[src/rtl/serial_add_seq_if.sv]
// Handshake and data bundle for the bit-serial adder sequencer.
// The requester drives start/a/b; the sequencer returns status and result.
interface serial_add_seq_if #(
  parameter int WIDTH = 8
);
  logic             start;
  logic [WIDTH-1:0] a;
  logic [WIDTH-1:0] b;
  logic             busy;
  logic             done;
  logic [WIDTH-1:0] sum;
  logic             cout;

  modport master (
    output start, a, b,
    input  busy, done, sum, cout
  );

  modport slave (
    input  start, a, b,
    output busy, done, sum, cout
  );
endinterface

[src/rtl/serial_add_seq.sv]
// Bit-serial adder sequencer: one add cell built from two half adders is
// reused LSB-first over WIDTH clocks with a registered carry. The result and
// carry-out are published together with a one-cycle done pulse.
module serial_add_seq #(
  parameter int WIDTH = 8
) (
  input  logic           clk,
  input  logic           rst,
  serial_add_seq_if.slave bus
);

  localparam int CNT_W = (WIDTH > 2) ? $clog2(WIDTH) : 1;
  localparam logic [CNT_W-1:0] CNT_LAST = CNT_W'(WIDTH - 1);
  localparam logic [CNT_W-1:0] CNT_ONE  = CNT_W'(1);

  typedef enum logic [1:0] {
    IDLE = 2'd0,
    RUN  = 2'd1,
    DONE = 2'd2
  } state_e;

  // Half adder returning {carry, sum}.
  function automatic logic [1:0] half_add(input logic x, input logic y);
    half_add = {x & y, x ^ y};
  endfunction

  state_e           state_q, state_d;
  logic [WIDTH-1:0] a_q, a_d;
  logic [WIDTH-1:0] b_q, b_d;
  logic [WIDTH-1:0] res_q, res_d;
  logic             c_q, c_d;
  logic [CNT_W-1:0] cnt_q, cnt_d;
  logic [WIDTH-1:0] sum_q, sum_d;
  logic             cout_q, cout_d;
  logic             busy_q, busy_d;
  logic             done_q, done_d;
  logic [1:0]       ha1_s;
  logic [1:0]       ha2_s;
  logic             carry_s;

  // Next-state, datapath and output decode for the sequencer.
  always_comb begin
    state_d = state_q;
    a_d     = a_q;
    b_d     = b_q;
    res_d   = res_q;
    c_d     = c_q;
    cnt_d   = cnt_q;
    sum_d   = sum_q;
    cout_d  = cout_q;
    busy_d  = 1'b0;
    done_d  = 1'b0;
    // Shared add cell: first stage combines the operand bits, second adds carry.
    ha1_s   = half_add(a_q[0], b_q[0]);
    ha2_s   = half_add(ha1_s[0], c_q);
    carry_s = ha1_s[1] | ha2_s[1];

    case (state_q)
      IDLE: begin
        if (bus.start) begin
          a_d     = bus.a;
          b_d     = bus.b;
          res_d   = {WIDTH{1'b0}};
          c_d     = 1'b0;
          cnt_d   = {CNT_W{1'b0}};
          state_d = RUN;
          busy_d  = 1'b1;
        end else begin
          state_d = IDLE;
        end
      end
      RUN: begin
        c_d   = carry_s;
        res_d = {ha2_s[0], res_q[WIDTH-1:1]};
        a_d   = {1'b0, a_q[WIDTH-1:1]};
        b_d   = {1'b0, b_q[WIDTH-1:1]};
        cnt_d = cnt_q + CNT_ONE;
        if (cnt_q == CNT_LAST) begin
          // Last bit: publish the completed result in the same edge.
          sum_d   = {ha2_s[0], res_q[WIDTH-1:1]};
          cout_d  = carry_s;
          state_d = DONE;
          done_d  = 1'b1;
        end else begin
          busy_d  = 1'b1;
        end
      end
      DONE: begin
        state_d = IDLE;
      end
      default: begin
        state_d = IDLE;
      end
    endcase
  end

  // State, datapath and output registers with asynchronous clear.
  always_ff @(posedge clk or posedge rst) begin
    if (rst) begin
      state_q <= IDLE;
      a_q     <= {WIDTH{1'b0}};
      b_q     <= {WIDTH{1'b0}};
      res_q   <= {WIDTH{1'b0}};
      c_q     <= 1'b0;
      cnt_q   <= {CNT_W{1'b0}};
      sum_q   <= {WIDTH{1'b0}};
      cout_q  <= 1'b0;
      busy_q  <= 1'b0;
      done_q  <= 1'b0;
    end else begin
      state_q <= state_d;
      a_q     <= a_d;
      b_q     <= b_d;
      res_q   <= res_d;
      c_q     <= c_d;
      cnt_q   <= cnt_d;
      sum_q   <= sum_d;
      cout_q  <= cout_d;
      busy_q  <= busy_d;
      done_q  <= done_d;
    end
  end

  assign bus.busy = busy_q;
  assign bus.done = done_q;
  assign bus.sum  = sum_q;
  assign bus.cout = cout_q;

endmodule
[src/flat_wrapper.sv]
// flat-port wrapper written by rule: the top's interface ports become plain ports
module serial_add_seq_flat 
#(
  parameter int WIDTH = 8
)
  (clk, rst, bus_start, bus_a, bus_b, bus_busy, bus_done, bus_sum, bus_cout);
  serial_add_seq_if #(.WIDTH(WIDTH)) bus_i ();
  input  logic clk;
  input  logic rst;
  input wire logic [$bits(bus_i.start)-1:0] bus_start;
  input wire logic [$bits(bus_i.a)-1:0] bus_a;
  input wire logic [$bits(bus_i.b)-1:0] bus_b;
  output wire logic [$bits(bus_i.busy)-1:0] bus_busy;
  output wire logic [$bits(bus_i.done)-1:0] bus_done;
  output wire logic [$bits(bus_i.sum)-1:0] bus_sum;
  output wire logic [$bits(bus_i.cout)-1:0] bus_cout;
  assign bus_i.start = bus_start;
  assign bus_i.a = bus_a;
  assign bus_i.b = bus_b;
  assign bus_busy = bus_i.busy;
  assign bus_done = bus_i.done;
  assign bus_sum = bus_i.sum;
  assign bus_cout = bus_i.cout;
  serial_add_seq #(.WIDTH(WIDTH)) u_core (.clk(clk), .rst(rst), .bus(bus_i));
endmodule
[config.mk]
export PLATFORM = asap7
export DESIGN_NAME = serial_add_seq_flat
export DESIGN_NICKNAME = d
export VERILOG_FILES = /design/src/rtl/serial_add_seq_if.sv /design/src/rtl/serial_add_seq.sv /design/src/flat_wrapper.sv
export SDC_FILE = /design/constraint.sdc
export NUM_CORES = 1
export LEC_CHECK = 0
export BUFFER_PORTS_ARGS = -buffer_cell BUFx2_ASAP7_75t_R
export CORE_ASPECT_RATIO = 0.75
export CORE_MARGIN = 1.5
export CORE_UTILIZATION = 57
export CORNER = WC
export CTS_CLUSTER_DIAMETER = 25
export DETAILED_ROUTE_END_ITERATION = 7
export PLACE_DENSITY = 0.8
export SLEW_MARGIN = 20
export SYNTH_ARGS = -nofsm -noshare
export SYNTH_HDL_FRONTEND = slang
export SYNTH_SLANG_ARGS = --single-unit
[constraint.sdc]
# times in ps, capacitances in fF
create_clock -name clk -period 440 [get_ports clk]
set_input_delay 132 -clock clk [delete_from_list [all_inputs] [get_ports clk]]
set_output_delay 132 -clock clk [all_outputs]
set_load 5 [all_outputs]
[asap7_excerpts/config.mk]
# From asap7/config.mk (excerpt)
# A value set with ?= is a default, which the design's own settings replace.
export DONT_USE_CELLS          = *x1p*_ASAP7* *xp*_ASAP7*
export DONT_USE_CELLS          += SDF* ICG*
export PLACE_DENSITY ?= 0.60
export MIN_ROUTING_LAYER       ?= M2
export MIN_CLK_ROUTING_LAYER   ?= M4
export MAX_ROUTING_LAYER       ?= M7
[asap7_excerpts/tech.lef]
# From asap7/lef/asap7_tech_1x_201209.lef (excerpt)
LAYER M1
  TYPE ROUTING ;
  DIRECTION VERTICAL ;
  PITCH 0.036 ;
  WIDTH 0.018 ;
END M1
LAYER M2
  TYPE ROUTING ;
  DIRECTION HORIZONTAL ;
  WIDTH 0.018 ;
  PITCH 0.045 0.036 ;
END M2
LAYER M3
  TYPE ROUTING ;
  DIRECTION VERTICAL ;
  PITCH 0.036 ;
  WIDTH 0.018 ;
END M3
LAYER M4
  TYPE ROUTING ;
  DIRECTION HORIZONTAL ;
  PITCH 0.048 ;
  WIDTH 0.024 ;
END M4
LAYER M5
  TYPE ROUTING ;
  DIRECTION VERTICAL ;
  PITCH 0.048 ;
  WIDTH 0.024 ;
END M5
LAYER M6
  TYPE ROUTING ;
  DIRECTION HORIZONTAL ;
  PITCH 0.064 ;
  WIDTH 0.032 ;
END M6
LAYER M7
  TYPE ROUTING ;
  DIRECTION VERTICAL ;
  PITCH 0.064 ;
  WIDTH 0.032 ;
  TYPE ROUTING ;
  DIRECTION VERTICAL ;
END M7
# From asap7/lef/asap7sc7p5t_28_R_1x_220121a.lef (excerpt)
SITE asap7sc7p5t
  CLASS CORE ;
  SIZE 0.054 BY 0.270 ;
END asap7sc7p5t
[asap7_excerpts/setRC.tcl]
# From asap7/setRC.tcl (excerpt)
# kohm/um and fF/um, for estimates until the routed wires are extracted.
set_layer_rc -layer M2 -resistance 4.62311E-02 -capacitance 1.84542E-01
set_layer_rc -layer M3 -resistance 3.63251E-02 -capacitance 1.53955E-01
set_layer_rc -layer M4 -resistance 2.03083E-02 -capacitance 1.89434E-01
set_layer_rc -layer M5 -resistance 1.93005E-02 -capacitance 1.71593E-01
set_layer_rc -layer M6 -resistance 1.18619E-02 -capacitance 1.76146E-01
set_layer_rc -layer M7 -resistance 1.25311E-02 -capacitance 1.47030E-01
set_wire_rc -signal -resistance 3.23151E-02 -capacitance 1.73323E-01
set_wire_rc -clock -resistance 5.13971E-02 -capacitance 1.44549E-01
[asap7_excerpts/cells.lib]
/* An excerpt, not the whole library; the values are those that the flow read. Cells: for some kinds
   of gate, the type with the most instances after synthesis of the first run. It also covers part
   of the worst setup path after synthesis of the first run. Delay tables are given for some arcs of
   that path, cut to the rows and columns near its slews and loads. Of an arc's conditions, only
   those that set its delay on the path are kept. The other tables are samples, cut to their first
   index points. All files have the units and conditions of the first. Other cells, attributes and
   tables are omitted. */
/* asap7/lib/NLDM/asap7sc7p5t_AO_RVT_SS_nldm_211120.lib.gz */
library (asap7sc7p5t_AO_RVT_SS_nldm_211120) {
  delay_model : table_lookup;
  capacitive_load_unit (1,ff);
  leakage_power_unit : "1pW";
  time_unit : "1ps";
  voltage_unit : "1V";
  nom_temperature : 100;
  nom_voltage : 0.63;
  operating_conditions (PVT_0P63V_100C) {
    process : 1;
    temperature : 100;
    voltage : 0.63;
  }
  power_lut_template (power_template_7x7_x1) {
    variable_1 : input_transition_time;
    variable_2 : total_output_net_capacitance;
  }
  cell (AO22x1_ASAP7_75t_R) {
    area : 0.13122;
    leakage_power () {
      value : 1510.12;
    }
    pin (Y) {
      direction : output;
      function : "(A1 * A2) + (B1 * B2)";
      internal_power () {
        related_pin : "B2";
        when : "(!A1 * !A2 * B1)";
        rise_power (power_template_7x7_x1) {
          index_1 ("5, 10");
          index_2 ("0.72, 1.44");
          values ( \
            "0.0840457, 0.0871808", \
            "0.0824583, 0.0854014" \
          );
        }
      }
    }
    pin (A1) {
      direction : input;
      capacitance : 0.347415;
      rise_capacitance : 0.347415;
      fall_capacitance : 0.346017;
    }
    pin (A2) {
      direction : input;
      capacitance : 0.380679;
      rise_capacitance : 0.378304;
      fall_capacitance : 0.380679;
    }
    pin (B1) {
      direction : input;
      capacitance : 0.36981;
      rise_capacitance : 0.36981;
      fall_capacitance : 0.365026;
    }
    pin (B2) {
      direction : input;
      capacitance : 0.395381;
      rise_capacitance : 0.395381;
      fall_capacitance : 0.395198;
    }
  }
}
/* asap7/lib/NLDM/asap7sc7p5t_INVBUF_RVT_SS_nldm_220122.lib.gz */
library (asap7sc7p5t_INVBUF_RVT_SS_nldm_211120) {
  lu_table_template (delay_template_7x7_x1) {
    variable_1 : input_net_transition;
    variable_2 : total_output_net_capacitance;
  }
  cell (BUFx12f_ASAP7_75t_R) {
    area : 0.26244;
    pin (Y) {
      direction : output;
      function : "A";
      timing () {
        related_pin : "A";
        timing_sense : positive_unate;
        timing_type : combinational;
        cell_fall (delay_template_7x7_x1) {
          index_1 ("20, 40");
          index_2 ("5.76, 11.52");
          values ( \
            "29.0593, 32.5401", \
            "35.9052, 39.4659" \
          );
        }
      }
    }
    pin (A) {
      direction : input;
      capacitance : 2.17579;
      rise_capacitance : 2.17579;
      fall_capacitance : 2.17482;
    }
  }
  cell (INVx1_ASAP7_75t_R) {
    area : 0.04374;
    leakage_power () {
      value : 707.158;
    }
    pin (Y) {
      direction : output;
      function : "!A";
    }
    pin (A) {
      direction : input;
      capacitance : 0.578766;
      rise_capacitance : 0.578766;
      fall_capacitance : 0.578112;
    }
  }
  cell (INVx4_ASAP7_75t_R) {
    area : 0.08748;
    pin (Y) {
      direction : output;
      function : "!A";
      timing () {
        related_pin : "A";
        timing_sense : negative_unate;
        timing_type : combinational;
        cell_rise (delay_template_7x7_x1) {
          index_1 ("40, 80, 160, 320");
          index_2 ("2.88, 5.76");
          values ( \
            "19.2144, 26.0585", \
            "25.3503, 34.9555", \
            "33.1468, 46.2314", \
            "42.8763, 61.0605" \
          );
        }
      }
    }
    pin (A) {
      direction : input;
      capacitance : 2.17094;
      rise_capacitance : 2.17094;
      fall_capacitance : 2.16903;
    }
  }
}
/* asap7/lib/NLDM/asap7sc7p5t_OA_RVT_SS_nldm_211120.lib.gz */
library (asap7sc7p5t_OA_RVT_SS_nldm_211120) {
  lu_table_template (delay_template_7x7_x1) {
    variable_1 : input_net_transition;
    variable_2 : total_output_net_capacitance;
  }
  cell (OAI21x1_ASAP7_75t_R) {
    area : 0.11664;
    pin (Y) {
      direction : output;
      function : "(!A1 * !A2) + (!B)";
      timing () {
        related_pin : "B";
        timing_sense : negative_unate;
        timing_type : combinational;
        when : "(!A1 * A2)";
        cell_rise (delay_template_7x7_x1) {
          index_1 ("20, 40, 80");
          index_2 ("0.72, 1.44, 2.88");
          values ( \
            "13.127, 16.0985, 20.9088", \
            "17.3281, 21.4782, 27.9025", \
            "22.5273, 28.4069, 37.5461" \
          );
        }
      }
    }
    pin (A1) {
      direction : input;
      capacitance : 1.02824;
      rise_capacitance : 1.02824;
      fall_capacitance : 1.01848;
    }
    pin (A2) {
      direction : input;
      capacitance : 0.874367;
      rise_capacitance : 0.874367;
      fall_capacitance : 0.872499;
    }
    pin (B) {
      direction : input;
      capacitance : 1.16756;
      rise_capacitance : 1.16664;
      fall_capacitance : 1.16756;
    }
  }
}
/* asap7/lib/NLDM/asap7sc7p5t_SEQ_RVT_SS_nldm_220123.lib */
library (asap7sc7p5t_SEQ_RVT_SS_nldm_220123) {
  lu_table_template (delay_template_7x7) {
    variable_1 : input_net_transition;
    variable_2 : total_output_net_capacitance;
  }
  power_lut_template (passive_power_template_7x1) {
    variable_1 : input_transition_time;
  }
  cell (DFFASRHQNx1_ASAP7_75t_R) {
    area : 0.37908;
    leakage_power () {
      value : 4004.39;
    }
    pin (QN) {
      direction : output;
      function : "IQN";
      timing () {
        related_pin : "CLK";
        timing_sense : non_unate;
        timing_type : rising_edge;
        cell_fall (delay_template_7x7) {
          index_1 ("5, 10");
          index_2 ("5.76, 11.52, 23.04");
          values ( \
            "124.444, 157.11, 215.258", \
            "126.286, 158.988, 217.08" \
          );
        }
      }
    }
    pin (CLK) {
      direction : input;
      capacitance : 0.433982;
      rise_capacitance : 0.433982;
      fall_capacitance : 0.433396;
      internal_power () {
        when : "(!D * !RESETN * !SETN * !QN)";
        rise_power (passive_power_template_7x1) {
          index_1 ("5, 10, 20");
          values ( \
            "0.212268, 0.210696, 0.208206" \
          );
        }
      }
    }
    pin (D) {
      direction : input;
      capacitance : 0.527811;
      rise_capacitance : 0.527811;
      fall_capacitance : 0.521693;
    }
    pin (RESETN) {
      direction : input;
      capacitance : 0.704025;
      rise_capacitance : 0.704025;
      fall_capacitance : 0.701066;
    }
    pin (SETN) {
      direction : input;
      capacitance : 1.02641;
      rise_capacitance : 1.02641;
      fall_capacitance : 1.0259;
    }
    ff (IQN,IQNN) {
      clear : "!SETN";
      clocked_on : "CLK";
      next_state : "!D";
      preset : "!RESETN";
    }
  }
}
/* asap7/lib/NLDM/asap7sc7p5t_SIMPLE_RVT_SS_nldm_211120.lib.gz */
library (asap7sc7p5t_SIMPLE_RVT_SS_nldm_211120) {
  lu_table_template (delay_template_7x7_x1) {
    variable_1 : input_net_transition;
    variable_2 : total_output_net_capacitance;
  }
  cell (NAND2x2_ASAP7_75t_R) {
    area : 0.1458;
    pin (Y) {
      direction : output;
      function : "(!A) + (!B)";
      timing () {
        related_pin : "A";
        timing_sense : negative_unate;
        timing_type : combinational;
        cell_fall (delay_template_7x7_x1) {
          index_1 ("10, 20, 40");
          index_2 ("2.88, 5.76");
          values ( \
            "15.1628, 21.5337", \
            "17.9546, 24.353", \
            "22.2711, 29.5477" \
          );
        }
      }
    }
    pin (A) {
      direction : input;
      capacitance : 1.79122;
      rise_capacitance : 1.79122;
      fall_capacitance : 1.73033;
    }
    pin (B) {
      direction : input;
      capacitance : 1.91095;
      rise_capacitance : 1.91095;
      fall_capacitance : 1.90864;
    }
  }
  cell (OR4x1_ASAP7_75t_R) {
    area : 0.10206;
    pin (Y) {
      direction : output;
      function : "(A) + (B) + (C) + (D)";
      timing () {
        related_pin : "D";
        timing_sense : positive_unate;
        timing_type : combinational;
        cell_fall (delay_template_7x7_x1) {
          index_1 ("10, 20");
          index_2 ("0.72, 1.44, 2.88");
          values ( \
            "57.9101, 64.2198, 74.318", \
            "59.705, 66.0229, 76.118" \
          );
        }
      }
    }
    pin (A) {
      direction : input;
      capacitance : 0.553988;
      rise_capacitance : 0.553988;
      fall_capacitance : 0.55117;
    }
    pin (B) {
      direction : input;
      capacitance : 0.50988;
      rise_capacitance : 0.503481;
      fall_capacitance : 0.50988;
    }
    pin (C) {
      direction : input;
      capacitance : 0.505853;
      rise_capacitance : 0.497947;
      fall_capacitance : 0.505853;
    }
    pin (D) {
      direction : input;
      capacitance : 0.524946;
      rise_capacitance : 0.515291;
      fall_capacitance : 0.524946;
    }
  }
}
# The excerpt's cells in the synthesized netlist of the first run
[synth_cells_by_type]
columns = ["cell", "count", "total_area_um2"]
rows = [
  ["DFFASRHQNx1", 40, 15.163],
  ["INVx1", 33, 1.443],
  ["AO22x1", 18, 2.362],
  ["BUFx12f", 6, 1.575],
  ["OAI21x1", 2, 0.233],
  ["OR4x1", 2, 0.204],
  ["NAND2x2", 1, 0.146],
  ["INVx4", 1, 0.087],
  ["other types (16)", 73, 8.004],
  ["total", 176, 29.218],
]

# Slew, load and delay along the worst setup path after synthesis of the first run
# OpenSTA, ideal clock, no wires.
[synth_path_start]
kind = "reg2reg"
launch_clk_at_ps = 0.0
[synth_arcs]
columns = ["cell", "pins", "edge_in_out", "input_slew_ps", "fanout", "load_fF", "arc_delay_ps"]
rows = [
  ["DFFASRHQNx1", "CLK to QN", "rise to fall", 0.0, 9, 5.91, 123.4],
  ["INVx4", "A to Y", "fall to rise", 88.3, 2, 2.73, 25.6],
  ["BUFx12f", "A to Y", "rise to rise", 32.0, 10, 6.68, 31.0],
  ["NAND2x2", "A to Y", "rise to fall", 15.6, 2, 4.35, 20.0],
  ["BUFx12f", "A to Y", "fall to fall", 25.9, 10, 7.45, 32.1],
  ["OR4x1", "D to Y", "fall to fall", 14.5, 1, 1.17, 62.6],
  ["OAI21x1", "B to Y", "fall to rise", 28.0, 1, 0.53, 13.9],
]
[synth_capture]
arrival_time_ps = 308.7
required_time_ps = 401.2
setup_slack_ps = 92.5

==> flow_metrics.tcl, run 1 <==
set metrics [dict create \
    status "finished, final reports clean" \
    p_per_area_nw_per_um2 10110 \
    cp-end-kind "flip-flop" \
    avgRoutedWirePerCell_um 1.689 \
    ant_nets 0 \
    die_area_um2 103.7 \
    rr_startpoint "u_core.cnt_q[1]" \
    rsz0062_at_grt "no" \
    irDropWorstVdd_mv 3.455 \
    max_freq_mhz 2657 \
    die_w_um 11.27 \
    hold_buffers 0 \
    overflow 0 \
    dr.pass1.iters 2 \
    cp_max_fo 19 \
    crit_type "flip-flop to flip-flop" \
    hold_viol 0 \
    hold_path.class "primary input to asynchronous set/reset pin" \
    syn2layout_area_growth_pct 14.17 \
    leakage_uw 0.2693 \
    power_switching_uw 134.2 \
    syn_inst 176 \
    clockBufferDepth 2 \
    clkTransAtPathRegs_ps 53 \
    nNetsFinal 264 \
    numClockSinks 40 \
    chipHeight_um 9.200 \
    syn-cell-area_um2 29.22 \
    n_antenna_cell 0 \
    synth_cell_type_count 24 \
    yosysWarningCount 1 \
    drv_cap 0 \
    period_minus_slack_ps 376.3 \
    r2r-end "u_core.bus.sum[7]" \
    rrSetupSlack_ps 64 \
    core_area_um2 48.76 \
    grt_pass1_vias 1793 \
    maxSlewViolCount 0 \
    grt_pass1_wl_um 821 \
    gr-usage-all-layers_pct 6.030 \
    h-tree-depth 2 \
    switching_share_pct 39.79 \
    drt-initial-drc-count 47 \
    cts.repair.resized 0 \
    vias 1891 \
    dpl.hpwl_um 350.1 \
    cts_buffers 5 \
    combinationalPowerShare_pct 44.1 \
    relSlewSlack_pct 42.60 \
    ios 30 \
    pwr-share-clk_pct 12.9 \
    cts_setup_buffers 0 \
    seq_power_share_pct 43.0 \
    setup_viol_count_final 0 \
    drt_wl_total_um 488 \
    clkLatencyLatePin_ps 78 \
    post-route-drc-count 0 \
    start_util_pct 59.93 \
    gp_congestion 0.4883 \
    grt_max_degree 28 \
    critical_path.startpoint_type "flip-flop" \
    worstPathRequired_ps 489 \
    ctsRootBufferMaster "BUFx2" \
    rows 22 \
    p_int_uw 202.8 \
    cp.arrival_ps 425 \
    fillCellCount 250 \
    ys_ff_latch 40 \
    numPortBuffers 29 \
    fin_area_um2 33.36 \
    tns_ps 0 \
    worstMarginPinSlew_ps 183.7 \
    ys_seq_area_share_pct 51.90 \
    place_area_um2 32.67 \
    avgSynthCellArea_um2 0.1660 \
    via_per_inst 6.543 \
    fin_crit_sh_pct 85.53 \
    drive_gt1_share_pct 24.90 \
    fin_worst_skew_ps 8.875 \
    tritoncts "done" \
    ff2ff_path_depth 3 \
]
## kinds of logic (layout without fill, tap and decap cells)
kind of cell,Yosys count,after routing,synth area share (%)
flip-flops,40,40,51.90
adder cells (fa/ha/maj),1,1,0.6986
AO/OA/AOI/OAI,62,62,26.65
buffers and inverters,45,75,12.08
AND/OR/NAND/NOR,27,27,8.533
other,1,40,0.1497
## flip-flops by register name, indices dropped and copies added (netlist names)
register / cells
u_core.res_q: 7
u_core.bus.done: 1
u_core.a_q: 8
u_core.bus.cout: 1
u_core.cnt_q: 3
u_core.c_q: 1
u_core.state_q: 2
u_core.b_q: 8
u_core.bus.busy: 1
u_core.bus.sum: 8
## cell type report
cell class / instances / area (um^2) / share of cell area (%)
tie cells: 40 / 1.750 / 5.245
inverters: 34 / 1.545 / 4.633
clock buffers: 8 / 0.6853 / 2.054
flip-flops and latches: 40 / 15.16 / 45.45
well taps: 44 / 1.283 / 3.846
repair buffers: 33 / 2.449 / 7.343
multi-input cells: 90 / 10.48 / 31.42
## worst max-delay path, cell delays in order (launching register included)
cell and delay (ps):
DFFASRHQNx1 132, NOR2x1 38, AND4x2 115, OA21x2 59
## placed cells by master, fill, tap and decap left out
master and instances:
AND4x1 1, TIEHIx1 40, AO22x1 18, OR4x1 2, BUFx2 39, OAI21x1 2, AO221x1 7, AND2x2 3
NAND2x1 10, NOR2x1 1, INVx1 32, OAI22x1 16, AND4x2 1, BUFx5 1, BUFx8 1, INVx2 1
AND3x1 7, FAx1 1, AO21x1 7, NAND2x2 1, OA21x2 12, INVx4 1, DFFASRHQNx1 40, OR2x2 1
## routing by layer
metal / GRT usage, % / wire length (um)
M7: 0 / 0
M6: 0 / 0
M5: 2.378 / 23
M4: 2.671 / 59
M3: 10.42 / 214
M2: 14.44 / 191
## stage by stage
stage	hold WS, ps	utilization [%]	std cells	worst slack, ps	power [uW]
2_1_floorplan	80.07	-	215	92.47	286.7
4_1_cts	61.89	68.42	289	60.35	338.2
5_1_grt	59.90	68.42	289	50.80	349.9
3_3_place_gp	83.77	67.02	281	79.01	293.9
3_5_place_dp	86.15	67.02	281	77.02	296.2
6_report	62.83	68.42	289	63.66	337.3
## worst max path at each step
| stage | start | end | slack [ps] | cells after the start |
|---|---|---|---|---|
| after floorplan | u_core.state_q[0] | u_core.cnt_q[2] | 92 | 6 |
| after global routing | u_core.bus.sum[6] | bus_sum[6] | 51 | 2 |
| after global placement | bus_start | u_core.a_q[1] | 79 | 4 |
| final | u_core.cnt_q[1] | u_core.bus.sum[7] | 64 | 3 |
| after CTS | u_core.bus.sum[6] | bus_sum[6] | 60 | 2 |
| after detailed placement | bus_start | u_core.a_q[6] | 77 | 4 |
## synth_stat cells
cell type / count / share of area (%)
AO221x1: 7 / 3.5
AO22x1: 18 / 8.1
OAI22x1: 16 / 8.0
NAND2x2: 1 / 0.50
INVx1: 33 / 4.9
INVx4: 1 / 0.30
AND3x1: 7 / 2.1
TIEHIx1: 1 / 0.15
OR4x1: 2 / 0.70
OA21x2: 12 / 4.2
OAI21x1: 2 / 0.80
FAx1: 1 / 0.70
BUFx2: 3 / 0.75
NAND2x1: 10 / 3.0
DFFASRHQNx1: 40 / 52
BUFx4f: 1 / 0.40
NOR2x1: 1 / 0.30
BUFx3: 1 / 0.30
AND4x1: 1 / 0.35
AND4x2: 1 / 0.40
AND2x2: 3 / 0.90
OR2x2: 1 / 0.30
AO21x1: 7 / 2.1
BUFx12f: 6 / 5.4
## power groups by stage
stage / Combinational, uW / Clock (uW) / Sequential, uW
2_1_floorplan: 143 / 0 / 144
3_3_place_gp: 147 / 0 / 147
3_5_place_dp: 149 / 0 / 147
4_1_cts: 149 / 43.8 / 145
5_1_grt: 157 / 46.2 / 147
6_report: 149 / 43.4 / 145
(Power assumes the default switching activity.)
==> run 2, diff against run 1 <==
--- a/config.mk
+++ b/config.mk
@@ -8,11 +8,12 @@
 export BUFFER_PORTS_ARGS = -buffer_cell BUFx2_ASAP7_75t_R
 export CORE_ASPECT_RATIO = 0.75
 export CORE_MARGIN = 1.5
-export CORE_UTILIZATION = 57
+export CORE_UTILIZATION = 40
 export CORNER = WC
 export CTS_CLUSTER_DIAMETER = 25
+export CTS_CLUSTER_SIZE = 14
 export DETAILED_ROUTE_END_ITERATION = 7
-export PLACE_DENSITY = 0.8
+export PLACE_DENSITY = 0.61
 export SLEW_MARGIN = 20
 export SYNTH_ARGS = -nofsm -noshare
 export SYNTH_HDL_FRONTEND = slang
==> run 2 against run 1 <==
Compared with the run above:
- non-clock buffer count down 1
- wire length up 1.0%
- setup slack worse by 9.7 ps
- first-iteration DRC count up 110%
==> flow_metrics.tcl, run 2 (synthesis gave the netlist of run 1 again) <==
set metrics [dict create \
    gr-usage-all-layers_pct 4.668 \
    drive_gt1_share_pct 24.59 \
    relSlewSlack_pct 46.12 \
    layout.cells.most_common_list "DFFASRHQNx1 (40), TIEHIx1 (40), BUFx2 (36)" \
    critical_path.startpoint_type "flip-flop" \
    vias 1849 \
    irDropWorstVdd_mv 2.864 \
    dp_slack_ps 67.86 \
    ff2ff_path_depth 3 \
    numClockSinks 40 \
    ios 30 \
    hold_path.class "primary input to asynchronous set/reset pin" \
    fin_worst_skew_ps 11.86 \
    drt_wl_total_um 493 \
    n_antenna_cell 0 \
    avgRoutedWirePerCell_um 1.666 \
    h-tree-depth 2 \
    syn2layout_area_growth_pct 14.67 \
    tritoncts "done" \
    rr_startpoint "u_core.cnt_q[1]" \
    die_area_um2 133.8 \
    r2r-end "u_core.bus.sum[2]" \
    cts.repair.resized 0 \
    max_freq_mhz 2590 \
    multi_input_area_um2 10.48 \
    die_w_um 12.87 \
    cp_max_fo 2 \
    period_minus_slack_ps 386.1 \
    core_area_um2 68.99 \
    ff_latch_area_um2 15.16 \
    post-route-drc-count 0 \
    fillCellCount 381 \
    nNetsFinal 263 \
    ant_nets 0 \
    leakage_uw 0.2680 \
    clkTransAtPathRegs_ps 68 \
    tns_ps 0 \
    numPortBuffers 29 \
    cts_setup_buffers 0 \
    p_per_area_nw_per_um2 9999 \
    rows 26 \
    gp_congestion 0.5181 \
    maxSlewViolCount 0 \
    drv_cap 0 \
    worstMarginPinSlew_ps 172.4 \
    via_per_inst 6.247 \
    rrSetupSlack_ps 61 \
    cp-end-kind "primary output" \
    dpl.hpwl_um 344.7 \
    crit_type "flip-flop to primary output" \
    fin_crit_sh_pct 87.74 \
    grt_pass1_wl_um 810 \
    status "finished, final reports clean" \
    grt_max_degree 25 \
    clkLatencyLatePin_ps 84 \
    rsz0062_at_grt "no" \
    ctsRootBufferMaster "BUFx2" \
    overflow 0 \
    worstPathRequired_ps 308 \
    p_total_uw 335.0 \
    setup_viol_count_final 0 \
    drt-initial-drc-count 97 \
    hold_viol 0 \
    clockBufferDepth 2 \
    hold_buffers 0 \
    start_util_pct 42.35 \
    grt_pass1_vias 1674 \
    cp.arrival_ps 254 \
    dr.pass1.iters 3 \
    chipHeight_um 10.40 \
    cts_buffers 5 \
    finalWorstSetupSlack_ps 53.93 \
]
[run 2: report_power, final]
part	leakage, uW	switching [uW]	internal, uW
Sequential	0.0874	23.3	120
Combinational	0.171	84.2	64.0
Clock	0.00931	30.7	12.4
Total	0.268	138	196
[run 2: worst max-delay path by stage]
stage,startpoint,end,depth (start not counted),slack [ps]
4_1_cts,u_core.bus.sum[6],bus_sum[6],2,51
2_1_floorplan,u_core.state_q[0],u_core.cnt_q[2],6,92
3_3_place_gp,u_core.b_q[0],u_core.bus.sum[7],4,66
5_1_grt,u_core.bus.sum[5],bus_sum[5],2,36
3_5_place_dp,u_core.b_q[0],u_core.bus.sum[7],4,68
6_report,u_core.bus.sum[5],bus_sum[5],2,54
[run 2: layout make-up]
cell class | count | share of cell area, %
clock buffers | 5 | 1.088
clock inverters | 3 | 0.8268
inverters | 34 | 4.613
multi-input cells | 90 | 31.29
flip-flops and latches | 40 | 45.26
well taps | 52 | 4.526
tie cells | 40 | 5.222
repair buffers | 32 | 7.180
[run 2: metrics by stage]
step | std cells | cell area (um^2) | hold slack, ps | utilization (%)
3_5_place_dp | 288 | 32.86 | 83.92 | 47.63
3_3_place_gp | 288 | 32.86 | 83.61 | 47.63
5_1_grt | 296 | 33.50 | 71.54 | 48.56
2_1_floorplan | 215 | 30.92 | 80.07 | -
6_report | 296 | 33.50 | 72.21 | 48.56
4_1_cts | 296 | 33.50 | 73.80 | 48.56
[run 2: per-layer routing]
layer / global-route usage [%] / vias to the layer above / wire length [um]
M4: 1.662 / 26 / 39
M6: 0 / 0 / 0
M1: - / 698 / -
M5: 1.951 / 0 / 21
M3: 8.169 / 82 / 225
M7: 0 / - / 0
M2: 11.23 / 1043 / 206
[run 2: critical path: stages, from the launching register on]
cell	delay (ps)
DFFASRHQNx1	101
INVx1	23
BUFx2	45
==> run 3, diff against run 2 <==
--- a/config.mk
+++ b/config.mk
@@ -8,12 +8,12 @@
 export BUFFER_PORTS_ARGS = -buffer_cell BUFx2_ASAP7_75t_R
 export CORE_ASPECT_RATIO = 0.75
 export CORE_MARGIN = 1.5
-export CORE_UTILIZATION = 40
+export CORE_UTILIZATION = 52
 export CORNER = WC
 export CTS_CLUSTER_DIAMETER = 25
 export CTS_CLUSTER_SIZE = 14
 export DETAILED_ROUTE_END_ITERATION = 7
-export PLACE_DENSITY = 0.61
+export PLACE_DENSITY = 0.74
 export SLEW_MARGIN = 20
 export SYNTH_ARGS = -nofsm -noshare
 export SYNTH_HDL_FRONTEND = slang
==> run 3 against run 2 <==
Compared with the run above:
- final cell count decreased by 1.7%
- clock skew decreased by 3.5 ps
- sequential power about the same
- sequential cell count unchanged
- fmax increased by 2.2%
- first-iteration DRC count decreased by 18%
- wire length decreased by 1.8%
- sequential share of layout area increased by 0.12 points
- die area decreased by 17%
- cell area decreased by 0.26%
- via count increased by 3.0%
==> flow_metrics.tcl, run 3 (synthesis gave the netlist of run 1 again) <==
set metrics [dict create \
    drive_gt1_share_pct 24.90 \
    grt_pass1_vias 1702 \
    hold_viol 0 \
    cts_setup_buffers 0 \
    worstMarginPinSlew_ps 173.4 \
    cp.arrival_ps 246 \
    post-route-drc-count 0 \
    setup_viol_count_final 0 \
    maxSlewViolCount 0 \
    ant_nets 0 \
    rows 23 \
    avgRoutedWirePerCell_um 1.663 \
    worstPathRequired_ps 308 \
    startpoint "u_core.bus.sum[5]" \
    nNetsFinal 264 \
    die_w_um 11.66 \
    hold_path.class "primary input to asynchronous set/reset pin" \
    hold_buffers 0 \
    clockBufferDepth 2 \
    cp-end-kind "primary output" \
    drt-initial-drc-count 80 \
    status "finished, final reports clean" \
    cts_buffers 5 \
    irDropWorstVdd_mv 3.222 \
    relSlewSlack_pct 45.82 \
    dr.pass1.iters 3 \
    fin_worst_skew_ps 8.317 \
    n_antenna_cell 0 \
    gr-usage-all-layers_pct 5.602 \
    critical_path.startpoint_type "flip-flop" \
    h-tree-depth 2 \
    rr_startpoint "u_core.cnt_q[1]" \
    crit_type "flip-flop to primary output" \
    numClockSinks 40 \
    clkLatencyLatePin_ps 79 \
    tritoncts "done" \
    syn2layout_area_growth_pct 14.37 \
    grt_pass1_wl_um 800 \
    ctsRootBufferMaster "BUFx2" \
    p_per_area_nw_per_um2 10100 \
    via_per_inst 6.543 \
    core_area_um2 53.65 \
    die_area_um2 110.6 \
    cts.repair.resized 0 \
    chipHeight_um 9.491 \
    clkTransAtPathRegs_ps 55 \
    dpl.hpwl_um 342.7 \
    start_util_pct 54.46 \
    max_freq_mhz 2646 \
    drt_wl_total_um 484 \
    fin_crit_sh_pct 85.89 \
    grt_max_degree 25 \
    ios 30 \
    leakage_uw 0.2693 \
    drv_cap 0 \
    period_minus_slack_ps 377.9 \
    overflow 0 \
    vias 1904 \
    tns_ps 0 \
    layout.cells.most_common_list "DFFASRHQNx1 (40), TIEHIx1 (40), BUFx2 (39)" \
    rsz0062_at_grt "no" \
    cp_max_fo 2 \
    fin_area_um2 33.42 \
    numPortBuffers 29 \
    gp_congestion 0.4943 \
    place_area_um2 32.73 \
]
[run 3: layout make-up]
cell class / instances / area (um^2)
Sequential cell: 40 / 15.16
Tap cell: 46 / 1.341
Clock buffer: 8 / 0.6853
Timing Repair Buffer: 33 / 2.449
Fill cell: 297 / 20.24
Tie cell: 40 / 1.750
Multi-Input combinational cell: 90 / 10.48
Inverter: 34 / 1.545
[run 3: worst max-delay path, stage by stage (launching register included)]
cell and delay [ps]:
DFFASRHQNx1 98, INVx1 23, BUFx2 45
[run 3: power by group]
part	switching (uW)	total, uW	internal [uW]
Clock	26.0	44.5	18.5
Sequential	24.3	144	120
Combinational	84.2	149	64.3
[run 3: layer usage]
layer | track usage [%] | routed length [um]
M3 | 9.816 | 208
M4 | 2.407 | 56
M2 | 13.09 | 195
M6 | 0 | 0
M7 | 0 | 0
M5 | 2.299 | 23
[run 3: final timing paths]
kind                       cells past startpoint  slack [ps]                 to
max                                            2          62         bus_sum[5]
min                                            2          68  u_core.state_q[1]
max reg2reg                                    3          70  u_core.bus.sum[5]
min reg2reg                                    1          84         u_core.c_q
max in group asynchronous                      3         246    u_core.res_q[6]
min in group clk                               1          84         u_core.c_q
[run 3: stage by stage]
stage | hold WS, ps | util [%] | power, uW | cells | setup WS (ps)
6_report | 67.56 | 62.28 | 337.5 | 291 | 62.10
5_1_grt | 63.72 | 62.28 | 350.3 | 291 | 46.88
4_1_cts | 67.74 | 62.28 | 338.9 | 291 | 58.68
3_5_place_dp | 84.04 | 61.01 | 295.9 | 283 | 77.11
3_3_place_gp | 84.89 | 61.01 | 294.2 | 283 | 77.11
2_1_floorplan | 80.07 | - | 286.7 | 215 | 92.47
